[src/rtl/seq_mult_hs.sv]
// seq_mult_hs: radix-2 shift-add multiplier with valid/ready handshakes; define SEQ_MULT_SIGNED_EN for signed mode
module seq_mult_hs #(
  parameter  int WIDTH = 16,
  localparam int CNT_W = $clog2(WIDTH + 1)
) (
  input  logic               clk,
  input  logic               reset,
  input  logic               in_valid,
  output logic               in_ready,
  input  logic [WIDTH-1:0]   multiplicand,
  input  logic [WIDTH-1:0]   multiplier,
`ifdef SEQ_MULT_SIGNED_EN
  input  logic               op_signed,
`endif
  output logic               busy,
  output logic               out_valid,
  input  logic               out_ready,
  output logic [2*WIDTH-1:0] product
);
  typedef enum logic [1:0] {IDLE, RUN, DONE} state_t;
  state_t               state_q, state_d;
  logic [WIDTH-1:0]     mcand_q, mcand_d, mq_q, mq_d, acc_q, acc_d;
  logic [CNT_W-1:0]     count_q, count_d;
  logic [2*WIDTH-1:0]   product_q, product_d;
  logic [WIDTH:0]       sum;
  logic [2*WIDTH-1:0]   prod_raw, prod_fin;
  logic [WIDTH-1:0]     a_mag, b_mag;
  assign sum      = {1'b0, acc_q} + (mq_q[0] ? {1'b0, mcand_q} : '0);
  assign prod_raw = {sum, mq_q[WIDTH-1:1]};
`ifdef SEQ_MULT_SIGNED_EN
  logic sign_q, sign_d;
  assign a_mag    = (op_signed && multiplicand[WIDTH-1]) ? -multiplicand : multiplicand;
  assign b_mag    = (op_signed && multiplier[WIDTH-1]) ? -multiplier : multiplier;
  assign sign_d   = (state_q == IDLE && in_valid) ? op_signed & (multiplicand[WIDTH-1] ^ multiplier[WIDTH-1]) : sign_q;
  assign prod_fin = sign_q ? -prod_raw : prod_raw;
  // sign of the result, captured with the operands
  always_ff @(posedge clk)
    sign_q <= reset ? 1'b0 : sign_d;
`else
  assign a_mag    = multiplicand;
  assign b_mag    = multiplier;
  assign prod_fin = prod_raw;
`endif
  assign in_ready  = state_q == IDLE;
  assign busy      = state_q != IDLE;
  assign out_valid = state_q == DONE;
  assign product   = product_q;
  // next state: accept operands, shift-add one multiplier bit per cycle, hold result until taken
  always_comb begin
    state_d   = state_q;
    mcand_d   = mcand_q;
    mq_d      = mq_q;
    acc_d     = acc_q;
    count_d   = count_q;
    product_d = product_q;
    case (state_q)
      IDLE: if (in_valid) begin
        state_d = RUN;
        mcand_d = a_mag;
        mq_d    = b_mag;
        acc_d   = '0;
        count_d = '0;
      end
      RUN: begin
        acc_d   = sum[WIDTH:1];
        mq_d    = {sum[0], mq_q[WIDTH-1:1]};
        count_d = count_q + 1'b1;
        if (count_q == CNT_W'(WIDTH - 1)) begin
          state_d   = DONE;
          product_d = prod_fin;
        end
      end
      DONE: state_d = out_ready ? IDLE : DONE;
      default: state_d = IDLE;
    endcase
  end
  // state and datapath registers
  always_ff @(posedge clk) begin
    if (reset) begin
      state_q   <= IDLE;
      mcand_q   <= '0;
      mq_q      <= '0;
      acc_q     <= '0;
      count_q   <= '0;
      product_q <= '0;
    end else begin
      state_q   <= state_d;
      mcand_q   <= mcand_d;
      mq_q      <= mq_d;
      acc_q     <= acc_d;
      count_q   <= count_d;
      product_q <= product_d;
    end
  end
endmodule

[config.mk]
export PLATFORM = ihp-sg13g2
export DESIGN_NAME = seq_mult_hs
export DESIGN_NICKNAME = d
export VERILOG_FILES = /design/src/rtl/seq_mult_hs.sv
export SDC_FILE = /design/constraint.sdc
export NUM_CORES = 1
export LEC_CHECK = 0
export BUFFER_PORTS_ARGS = -buffer_cell sg13g2_buf_2
export CAP_MARGIN = 20
export CORE_UTILIZATION = 60
export CTS_BUF_LIST = sg13g2_buf_4 sg13g2_buf_8
export DETAILED_ROUTE_END_ITERATION = 16
export GPL_TIMING_DRIVEN = 0
export MAX_ROUTING_LAYER = Metal4
export PLACE_DENSITY_LB_ADDON = 0.05
export SLEW_MARGIN = 20
export SYNTH_ARGS = -nofsm -noshare
export SYNTH_HDL_FRONTEND = slang
export SYNTH_SLANG_ARGS = --single-unit
export TNS_END_PERCENT = 100
[constraint.sdc]
create_clock -name clk -period 4.2 [get_ports clk]
set_input_delay 0.21 -clock clk [delete_from_list [all_inputs] [get_ports clk]]
set_output_delay 0.21 -clock clk [all_outputs]
set_load 0.02 [all_outputs]
==> run summary, run 1 <==
## Cells and area
- **diode count** 0
- **count of non-filler cells in the finished layout** 867
- **Synth-to-Final Area Change** 21.38%
- **post-route cell area** 0.01121 mm^2
- **fraction of final layout cells sized beyond drive strength 1** 11.30%
- **most frequent standard cell in the layout excluding fill and tap cells** sg13g2_nand2_1
- **top library cells by usage in the layout, fill and taps aside** sg13g2_nand2_1, sg13g2_a21oi_1, sg13g2_buf_1
- **FILL cells** 690
- **area taken by flip-flops and latches** 0.004262 mm^2
- **Total Nets Final** 896
- **area of combinational cells with multiple inputs** 0.004418 mm^2

## Setup path
- **logic depth of the worst register-to-register path** 14
- **cells along the critical path** buf_8, buf_1, inv_1, buf_1, nor2_1, and4_1, a221oi_1, and2_1, a221oi_1, nor4_1, nor4_2, o21ai_1, nand3_1, a21oi_1
- **type of the worst setup path** reg -> reg
- **beginning of the worst register-to-register path** mq_q[0]
- **worst-path cell with the longest stage delay** sg13g2_nor4_1
- **worst flop-to-flop path endpoint** acc_q[14]
- **Worst Path Arrival** 2.60 ns
- **r2r setup slk** 1.81 ns
- **family with the most delay on the worst path** simple AND/OR/NAND/NOR gates
- **peak fanout along the critical path** 8
- **Buf/Inv on CP** 4
- **category of the worst setup path capture point** flop
- **worst endpoint required time** 4.41 ns
- **startpoint type of the worst setup path** flop
- **slowest stage delay, CP** 0.28 ns

## Floorplanning
- **Core Footprint** 0.01492 mm^2
- **std cell rows** 32
- **effective utilization at floorplan** 61.87%
- **Taps Inserted** 0
- **number of primary I/O pins** 71
- **Chip Width** 159.0 um
- **overall die height** 159.0 um
- **full die area** 0.02529 mm^2

## CTS
- **number of sinks handled by clock tree synthesis** 87
- **setup repair bufs after CTS** 0
- **TritonCTS clock tree** built
- **number of buffers on the longest clock path** 2
- **CTS Root Buffer Type** sg13g2_buf_4
- **# H-tree levels** 4
- **clock transition time at the flip-flop clock pins of the worst setup and hold paths** 0.04 ns
- **insertion delay of the later-clocked pin in the worst-skew pair** 0.34 ns
- **post-cts sizing count** 0
- **number of hold buffers added after CTS** 0
- **cts bufs inserted** 17

## GRT
- **largest net degree at the start of global routing** 17
- **antenna violations before repair** 0
- **number of global-route vias before repair** 4993
- **wire length of the first global-routing pass** 32.97 mm
- **remaining global-route overflow** 0
- **Total Routing Usage GR** 15.54%

## Timing
- **final clock period utilization by the worst path** 56.87%
- **clock skew after layout** 0.007685 ns
- **FMAX** 0.4187 GHz
- **Slew Limit Fails** 0
- **worst slew pin tran** 0.3240 ns
- **final number of setup-violating endpoints** 0
- **number of max-fanout violations in the final report** 1
- **Hold Vio Cnt, Final** 0
- **RSZ-0062 raised after global routing** false
- **headroom to the max-slew limit** 87.08%
- **worst hold slack after final layout** 0.03465 ns
- **Final TNS setup** 0 ns
- **final critical delay including setup and external delays** 2.389 ns

## Power and ir drop
- **static leakage** 286.5 nW
- **power density relative to cell area** 161.9 mW/mm^2
- **total power after layout** 1.814 mW
- **maximum vdd drop** 2809 uV

## Logic synthesis
- **post-synthesis cell type count** 31
- **basic-gate share of the synthesized area counting and, or, nand and nor cells** 26.30%
- **register bit count reported by yosys** 87
- **multiplexer fraction of the synthesized cell area** 0%
- **fraction of synthesized cell area in xor and xnor cells** 4.560%
- **library cell with the largest summed area after synthesis** sg13g2_dfrbpq_1
- **top post-synthesis cells by area** sg13g2_dfrbpq_1, sg13g2_nand2_1, sg13g2_a21oi_1
- **area fraction in compound gates after synthesis** 16.99%
- **share of Yosys cell area claimed by the top area cell type** 46.17%
- **synthesized cell area** 0.009232 mm^2
- **Yosys Warn Count** 1
- **count of mapped cells out of synthesis** 647
- **Primary FF master, synth** sg13g2_dfrbpq_1
- **register area share after synthesis** 46.17%
- **syn_area_per_cell** 14.27 um^2
- **main combinational cell family by area after synthesis** simple AND/OR/NAND/NOR gates

## Route
- **overall via count from detail_route** 5048
- **Initial DRT Pass Iterations** 5
- **top layer reached by signal wires** Metal4
- **Routed Wire Length** 20.66 mm
- **post-DR wirelength/cell** 23.82 um
- **count of nets left with antenna violations after detail routing** 0
- **Vias/cell** 5.822
- **detailed-routed wire length on Metal4** 1.395 mm
- **post-route Metal2 wirelength** 10.23 mm
- **DRC violations left** 0
- **number of DRC markers after the initial detailed-route iteration** 365
- **Metal3 wirelength from detailed routing** 9.035 mm

## Place
- **placement-stage cell area** 0.01076 mm^2
- **HPWL reported at the end of detailed placement** 16.19 mm
- **RD Place Congestion** 0.6705
- **post-placement cell count** 841
- **port bufs** 69

## Min path
- **Min-Delay Startpoint** multiplicand[8]
- **hold path depth** 3
- **type of the most critical hold path** in -> reg
- **WHS Endpoint** mcand_q[8]

## Run
- **number of maximum-capacitance constraint violations** 0

## Run status
- **violations in the final reports** fanout limit
- **run status** finished with violations

-- report_power, final --
part | switching (mW) | internal [mW]
logic | 0.0899 | 0.0454
clock network | 0.227 | 0.294
registers | 0.0104 | 1.15
-- metal layers --
| metal | track usage (%) | vias to the layer above |
|---|---|---|
| Metal2 | 28.46 | 2225 |
| Metal5 | - | - |
| Metal3 | 17.14 | 238 |
| Metal1 | - | 2585 |
| Metal4 | 0.5152 | 0 |
-- synthesized netlist by cell type, types with 10 or more instances --
| master | number |
|---|---|
| sg13g2_buf_1 | 53 |
| sg13g2_dfrbpq_1 | 87 |
| sg13g2_nand3_1 | 13 |
| sg13g2_a22oi_1 | 24 |
| sg13g2_inv_1 | 13 |
| sg13g2_nand2_1 | 131 |
| sg13g2_or2_1 | 10 |
| sg13g2_a21oi_1 | 104 |
| sg13g2_nor3_1 | 23 |
| sg13g2_xnor2_1 | 21 |
| sg13g2_o21ai_1 | 21 |
| sg13g2_nor2_1 | 76 |
-- through the flow --
| stage | worst slack (ns) | util, % |
|---|---|---|
| floorplan | 2.472 | - |
| global placement | 2.210 | 70.25 |
| detailed placement | 1.945 | 72.14 |
| CTS | 1.880 | 75.10 |
| global route | 1.624 | 75.10 |
| finish | 1.811 | 75.10 |
-- worst register-to-register path, stage by stage (launching register included) --
cell	delay, ns
sg13g2_dfrbpq_1	0.18
sg13g2_buf_8	0.08
sg13g2_buf_1	0.15
sg13g2_inv_1	0.10
sg13g2_buf_1	0.23
sg13g2_nor2_1	0.10
sg13g2_and4_1	0.14
sg13g2_a221oi_1	0.24
sg13g2_and2_1	0.17
sg13g2_a221oi_1	0.13
sg13g2_nor4_1	0.28
sg13g2_nor4_2	0.11
sg13g2_o21ai_1	0.15
sg13g2_nand3_1	0.12
sg13g2_a21oi_1	0.09
-- cell families after synthesis --
kind of cell	count (synthesis)
other	1
xor gates and xnor gates	29
AOI/OAI and AO/OA	162
buffers and inverters	72
DFF	87
and+or+nand+nor	296
-- registers in the layout, summed over array words and instances (netlist names) --
name,flops
acc_q,16
mcand_q,16
mq_q,16
product,32
count_q,5
state_q,2
-- cell type report --
| type | instances | area share (%) |
|---|---|---|
| Sequential cell | 87 | 38.03 |
| Timing Repair Buffer | 108 | 8.112 |
| Tie cell | 87 | 5.635 |
| Buffer | 59 | 4.226 |
| Clock buffer | 17 | 3.497 |
| Clock inverter | 9 | 0.4372 |
| Inverter | 13 | 0.6315 |
| Multi-Input combinational cell | 487 | 39.43 |
-- how the worst max path moves through the flow --
| stage | start | endpoint | slack, ns | depth (start not counted) |
|---|---|---|---|---|
| 6_report | mq_q[0] | acc_q[14] | 1.81 | 14 |
| 3_3_place_gp | acc_q[0] | acc_q[14] | 2.21 | 11 |
| 5_1_grt | mq_q[0] | product[30] | 1.62 | 14 |
| 3_5_place_dp | mq_q[0] | acc_q[14] | 1.95 | 14 |
| 4_1_cts | mq_q[0] | acc_q[14] | 1.88 | 14 |
| 2_1_floorplan | acc_q[0] | acc_q[14] | 2.47 | 11 |
Note: power is estimated with default switching activity, not from simulation.
==> run 2, diff against run 1 <==
==> constraint.sdc (replaced) <==
create_clock -name clk -period 2.5 [get_ports clk]
set_input_delay 0.125 -clock clk [delete_from_list [all_inputs] [get_ports clk]]
set_output_delay 0.125 -clock clk [all_outputs]
set_load 0.02 [all_outputs]
==> run 2 against run 1 <==
  * The flow still finishes with violations (fanout limit)
  * Clock skew is essentially flat
  * Cell count grew 2.1%
  * Via count grew 2.5%
  * Count of clock-buffer cells in the layout is the same
  * Highest routed layer unchanged
==> run summary, run 2 (synthesis gave the netlist of run 1 again) <==
## Run status
- **run status** finished with violations
- **violations in the final reports** fanout limit

## Route
- **number of DRC markers after the initial detailed-route iteration** 528, +45%
- **detailed-routed wire length on Metal4** 1.522 mm, +9.1%
- **post-DR wirelength/cell** 23.66 um, -0.71%
- **count of nets left with antenna violations after detail routing** 0, unchanged
- **overall via count from detail_route** 5173, +2.5%
- **DRC violations left** 0, unchanged
- **Initial DRT Pass Iterations** 5, unchanged
- **Routed Wire Length** 20.94 mm, +1.4%
- **Metal3 wirelength from detailed routing** 9.085 mm, +0.55%
- **post-route Metal2 wirelength** 10.33 mm, +0.99%
- **Vias/cell** 5.845, +0.39%

## Timing
- **final number of setup-violating endpoints** 0, unchanged
- **final clock period utilization by the worst path** 93.18%, +36 points
- **number of max-fanout violations in the final report** 1, unchanged
- **worst slew pin tran** 0.3356 ns, +0.01156 ns
- **FMAX** 0.4293 GHz, +2.5%
- **headroom to the max-slew limit** 86.62%, -0.46 points
- **Slew Limit Fails** 0, unchanged
- **clock skew after layout** 0.008053 ns, +0.0003679 ns
- **Hold Vio Cnt, Final** 0, unchanged
- **Final TNS setup** 0 ns, unchanged
- **RSZ-0062 raised after global routing** false
- **final critical delay including setup and external delays** 2.330 ns, -0.05895 ns

## CTS
- **clock transition time at the flip-flop clock pins of the worst setup and hold paths** 0.04 ns, about the same
- **TritonCTS clock tree** built
- **cts bufs inserted** 17, unchanged
- **number of sinks handled by clock tree synthesis** 87, unchanged
- **CTS Root Buffer Type** sg13g2_buf_4
- **insertion delay of the later-clocked pin in the worst-skew pair** 0.34 ns, about the same
- **number of buffers on the longest clock path** 2, unchanged
- **# H-tree levels** 4, unchanged

## GRT
- **wire length of the first global-routing pass** 33.39 mm, +1.3%
- **antenna violations before repair** 0, unchanged
- **largest net degree at the start of global routing** 17, unchanged
- **remaining global-route overflow** 0, unchanged
- **Total Routing Usage GR** 15.69%, +0.15 points
- **number of global-route vias before repair** 5062, +1.4%

## Cells and area
- **diode count** 0, unchanged
- **area taken by flip-flops and latches** 0.004262 mm^2, unchanged
- **top library cells by usage in the layout, fill and taps aside** sg13g2_nand2_1, sg13g2_a21oi_1, sg13g2_buf_1
- **fraction of final layout cells sized beyond drive strength 1** 11.64%, +0.34 points
- **post-route cell area** 0.01152 mm^2, +2.8%
- **Largest register FFs** 32, unchanged
- **FILL cells** 656, -4.9%
- **Total Nets Final** 914, +2.0%
- **most frequent standard cell in the layout excluding fill and tap cells** sg13g2_nand2_1
- **Synth-to-Final Area Change** 24.80%
- **area of combinational cells with multiple inputs** 0.004445 mm^2, +0.62%

## Floorplanning
- **overall die height** 159.0 um, unchanged
- **effective utilization at floorplan** 61.87%, unchanged
- **full die area** 0.02529 mm^2, unchanged
- **Chip Width** 159.0 um, unchanged
- **Taps Inserted** 0, unchanged
- **number of primary I/O pins** 71, unchanged
- **std cell rows** 32, unchanged
- **Core Footprint** 0.01492 mm^2, unchanged

## Place
- **port bufs** 69, unchanged
- **RD Place Congestion** 0.6705, unchanged
- **placement-stage cell area** 0.01076 mm^2, unchanged
- **HPWL reported at the end of detailed placement** 16.19 mm, unchanged

## Run
- **number of maximum-capacitance constraint violations** 0, unchanged

## Setup path
- **r2r setup slk** 0.17 ns, -1.64 ns
- **type of the worst setup path** reg -> reg
- **startpoint type of the worst setup path** flop
- **category of the worst setup path capture point** flop
- **Worst Path Arrival** 2.54 ns, -0.06 ns
- **origin of the worst setup path** mq_q[0]
- **crit path capture** acc_q[14]
- **logic depth of the worst register-to-register path** 14, unchanged
- **worst flop-to-flop path endpoint** acc_q[14]
- **worst endpoint required time** 2.71 ns, -1.70 ns
- **beginning of the worst register-to-register path** mq_q[0]
- **peak fanout along the critical path** 8, unchanged

## Power and ir drop
- **static leakage** 275.4 nW, -3.9%
- **maximum vdd drop** 4714 uV, +68%
- **total power after layout** 3.066 mW, +69%
- **power density relative to cell area** 266.1 mW/mm^2, +64%

## Min path
- **type of the most critical hold path** in -> reg

## run 2: worst min-delay path by stage
| stage | from | to | slack, ns | cells past startpoint |
|---|---|---|---|---|
| floorplan | multiplicand[0] | mcand_q[0] | 0.23 | 2 |
| global placement | product[4] | product[4] | 0.28 | 2 |
| detailed placement | product[2] | product[2] | 0.29 | 2 |
| CTS | multiplier[10] | mq_q[10] | 0.03 | 5 |
| global route | multiplier[4] | mq_q[4] | 0.03 | 5 |
| finish | multiplier[10] | mq_q[10] | 0.04 | 5 |
## run 2: where the power goes
| part | total [mW] | internal (mW) | switching [mW] |
|---|---|---|---|
| sequential | 1.94 | 1.93 | 0.0175 |
| clock | 0.876 | 0.494 | 0.382 |
| combinational | 0.245 | 0.0907 | 0.154 |
## run 2: layout make-up
class                           count  share of cell area [%]
Buffer                             59                   4.110
Clock buffer                       17                   3.402
Clock inverter                      9                  0.4252
Inverter                           13                  0.6142
Multi-Input combinational cell    487                   38.58
Sequential cell                    87                   36.99
Tie cell                           87                   5.480
Timing Repair Buffer              126                   10.39
## run 2: metrics by stage
step / utilization (%) / instances / setup slack (ns) / hold slack [ns]
floorplan: - / 733 / 0.7718 / 0.2308
CTS: 76.96 / 884 / 0.1798 / 0.02574
global placement: 70.25 / 802 / 0.5095 / 0.2848
global route: 77.21 / 885 / 0.002098 / 0.03238
detailed placement: 72.14 / 841 / 0.2454 / 0.2867
finish: 77.21 / 885 / 0.1704 / 0.03547
## run 2: metal layers
layer   GRT usage, %  vias up  part of all wire, %
Metal4        0.5330        0                  7.3
Metal5             -        -                    0
Metal2         28.89     2292                   49
Metal1             -     2625                    -
Metal3         17.18      256                   43
## run 2: what timing repair did
item | 4_1_cts | 5_1_grt
hold endpoints to repair | 17 | 0
setup endpoints to repair | 0 | 3
hold buffers | 17 | 0
setup buffers | 0 | 1
resized for setup | 0 | 4
## run 2: critical path: stages, from the launching register on
cell and delay (ns):
sg13g2_dfrbpq_1 0.19, sg13g2_buf_8 0.08, sg13g2_buf_1 0.16, sg13g2_inv_1 0.10, sg13g2_buf_2 0.16, sg13g2_nor2_1 0.10
sg13g2_and4_1 0.22, sg13g2_a22oi_1 0.11, sg13g2_a21oi_1 0.20, sg13g2_and4_1 0.26, sg13g2_or3_2 0.14, sg13g2_a21oi_1 0.11
sg13g2_o21ai_1 0.16, sg13g2_nand3_1 0.12, sg13g2_a21oi_1 0.08
==> run 3, diff against run 2 <==
--- a/config.mk
+++ b/config.mk
@@ -7,6 +7,7 @@
 export LEC_CHECK = 0
 export BUFFER_PORTS_ARGS = -buffer_cell sg13g2_buf_2
 export CAP_MARGIN = 20
+export CORE_MARGIN = 20
 export CORE_UTILIZATION = 60
 export CTS_BUF_LIST = sg13g2_buf_4 sg13g2_buf_8
 export DETAILED_ROUTE_END_ITERATION = 16
==> run 3 against run 2 <==
  * Combinational power hardly changed
  * The flow still finishes with violations (fanout limit)
  * Flip-flop and latch count unchanged
  * Hold slack improved by 0.0051 ns
  * Design area about the same
  * Worst setup slack lost 0.027 ns
  * Highest routed layer unchanged
  * Critical endpoint unchanged
  * Wire length up 1.6%
  * Core utilization decreased by 0.35 points
  * Clock skew decreased by 0.0035 ns
  * Critical path depth unchanged
  * Cell count unchanged
==> run summary, run 3 (synthesis gave the netlist of run 1 again) <==
## Run status
- **run status** finished with violations
- **violations in the final reports** fanout limit

## Cells and area
- **diode count** 0, unchanged
- **Largest register FFs** 32, unchanged
- **post-layout util** 76.87%, -0.35 points
- **most frequent standard cell in the layout excluding fill and tap cells** sg13g2_nand2_1
- **top library cells by usage in the layout, fill and taps aside** sg13g2_nand2_1, sg13g2_a21oi_1, sg13g2_buf_1
- **fraction of final layout cells sized beyond drive strength 1** 11.41%, -0.23 points
- **Total Nets Final** 914, unchanged
- **FILL cells** 672, +2.4%
- **Synth-to-Final Area Change** 24.73%, about the same

## CTS
- **number of buffers on the longest clock path** 2, unchanged
- **TritonCTS clock tree** built
- **number of sinks handled by clock tree synthesis** 87, unchanged
- **clock transition time at the flip-flop clock pins of the worst setup and hold paths** 0.04 ns, about the same
- **cts bufs inserted** 17, unchanged
- **insertion delay of the later-clocked pin in the worst-skew pair** 0.34 ns, about the same
- **# H-tree levels** 4, unchanged
- **CTS Root Buffer Type** sg13g2_buf_4

## Setup path
- **peak fanout along the critical path** 8, unchanged
- **startpoint type of the worst setup path** flop
- **Worst Path Arrival** 2.57 ns, +0.03 ns
- **worst endpoint required time** 2.71 ns, about the same
- **r2r setup slk** 0.14 ns, -0.03 ns
- **category of the worst setup path capture point** flop
- **type of the worst setup path** reg -> reg
- **logic depth of the worst register-to-register path** 14, unchanged

## Power and ir drop
- **clock share of power** 28.4%, -0.2 points
- **maximum vdd drop** 6290 uV, +33%
- **sequential share of power** 63.6%, +0.2 points
- **Switching Power** 549.1 uW, -0.75%
- **combinational group share of total power** 8.0%, about the same
- **Cell Int Power** 2.512 mW, about the same
- **static leakage** 277.7 nW, +0.80%
- **switching share of power** 17.94%, -0.11 points
- **power density relative to cell area** 265.9 mW/mm^2, about the same

## Route
- **post-DR wirelength/cell** 24.04 um, +1.6%
- **post-route Metal2 wirelength** 10.78 mm, +4.4%
- **overall via count from detail_route** 5126, -0.91%
- **Metal3 wirelength from detailed routing** 9.275 mm, +2.1%
- **Routed Wire Length** 21.28 mm, +1.6%
- **DRC violations left** 0, unchanged
- **Vias/cell** 5.792, -0.91%
- **detailed-routed wire length on Metal4** 1.217 mm, -20%
- **number of DRC markers after the initial detailed-route iteration** 360, -32%
- **Initial DRT Pass Iterations** 5, unchanged
- **count of nets left with antenna violations after detail routing** 0, unchanged

## Floorplanning
- **full die area** 0.02691 mm^2, +6.4%
- **std cell rows** 32, unchanged
- **overall die height** 164.0 um, +3.1%
- **number of primary I/O pins** 71, unchanged
- **Taps Inserted** 0, unchanged
- **Chip Width** 164.0 um, +3.1%
- **effective utilization at floorplan** 61.63%, -0.24 points
- **Core Footprint** 0.01498 mm^2, +0.39%

## Timing
- **headroom to the max-slew limit** 88.74%, +2.1 points
- **RSZ-0062 raised after global routing** false
- **FMAX** 0.4244 GHz, -1.1%
- **clock skew after layout** 0.004520 ns, -0.003533 ns
- **final number of setup-violating endpoints** 0, unchanged
- **Final TNS setup** 0 ns, unchanged
- **number of max-fanout violations in the final report** 1, unchanged
- **Slew Limit Fails** 0, unchanged
- **final worst setup slack** 0.1438 ns, -0.02659 ns
- **final critical delay including setup and external delays** 2.356 ns, +0.02659 ns
- **Hold Vio Cnt, Final** 0, unchanged
- **worst slew pin tran** 0.2823 ns, -0.05332 ns
- **final clock period utilization by the worst path** 94.25%, +1.1 points

## Place
- **port bufs** 69, unchanged
- **HPWL reported at the end of detailed placement** 16.64 mm, +2.8%
- **RD Place Congestion** 0.6463, -3.6%
- **dpl ws** 0.1767 ns, -0.06868 ns

## GRT
- **remaining global-route overflow** 0, unchanged
- **largest net degree at the start of global routing** 17, unchanged
- **Total Routing Usage GR** 15.25%, -0.43 points
- **antenna violations before repair** 0, unchanged
- **wire length of the first global-routing pass** 33.65 mm, +0.80%
- **number of global-route vias before repair** 5223, +3.2%

## Run
- **number of maximum-capacitance constraint violations** 0, unchanged

## Min path
- **hold path depth** 5, unchanged
- **type of the most critical hold path** in -> reg

==> run 3: repair_timing <==
item | 4_1_cts | 5_1_grt
setup endpoints to repair | 0 | 3
hold endpoints to repair | 17 | 0
setup buffers | 0 | 1
hold buffers | 17 | 0
gates resized for setup | 0 | 2
==> run 3: final cells by class <==
| class | instances | area, um^2 | share of cell area [%] |
|---|---|---|---|
| clock inverter | 9 | 48.99 | 0.4255 |
| clock buffer | 17 | 391.9 | 3.404 |
| buffer | 59 | 473.6 | 4.113 |
| tie | 87 | 631.4 | 5.484 |
| sequential | 87 | 4262 | 37.02 |
| timing repair buffer | 126 | 1196 | 10.38 |
| multi-input combinational | 487 | 4440 | 38.56 |
| inverter | 13 | 70.76 | 0.6146 |
==> run 3: worst paths after layout <==
| kind | startpoint | end |
|---|---|---|
| max | mq_q[0] | acc_q[14] |
| min reg2reg | product[30] | product[30] |
| max reg2reg | mq_q[0] | acc_q[14] |
| min | multiplier[13] | mq_q[13] |
==> run 3: critical path, cell delays in order (launching register included) <==
cell	delay (ns)
sg13g2_dfrbpq_1	0.19
sg13g2_buf_8	0.08
sg13g2_buf_1	0.16
sg13g2_inv_1	0.10
sg13g2_buf_1	0.21
sg13g2_nor2_1	0.11
sg13g2_and4_1	0.21
sg13g2_a22oi_1	0.11
sg13g2_a21oi_1	0.21
sg13g2_and4_1	0.26
sg13g2_or3_2	0.14
sg13g2_a21oi_1	0.09
sg13g2_o21ai_1	0.15
sg13g2_nand3_1	0.12
sg13g2_a21oi_1	0.08
==> run 3: stage by stage <==
stage / std cells / area, um^2 / total power, mW / hold slack (ns)
floorplan: 733 / 9856 / 2.098 / 0.2308
global placement: 802 / 10480 / 2.162 / 0.2858
detailed placement: 841 / 10760 / 2.188 / 0.2899
CTS: 884 / 11480 / 3.077 / 0.02453
global route: 885 / 11510 / 3.158 / 0.02138
finish: 885 / 11510 / 3.061 / 0.04054
==> run 3: power by group through the flow <==
stage / Clock, mW / Combinational, mW / Sequential [mW]
after floorplan: 0 / 0.138 / 1.96
after global placement: 0 / 0.197 / 1.96
after detailed placement: 0 / 0.222 / 1.97
after CTS: 0.893 / 0.239 / 1.95
after global routing: 0.941 / 0.269 / 1.95
final: 0.870 / 0.245 / 1.95
==> run 3: metal layers <==
metal	part of all wire (%)	track usage, %	vias to the layer above
Metal5	0	-	-
Metal4	5.7	0.3420	0
Metal3	44	17.05	213
Metal2	51	27.82	2286
Metal1	-	-	2627
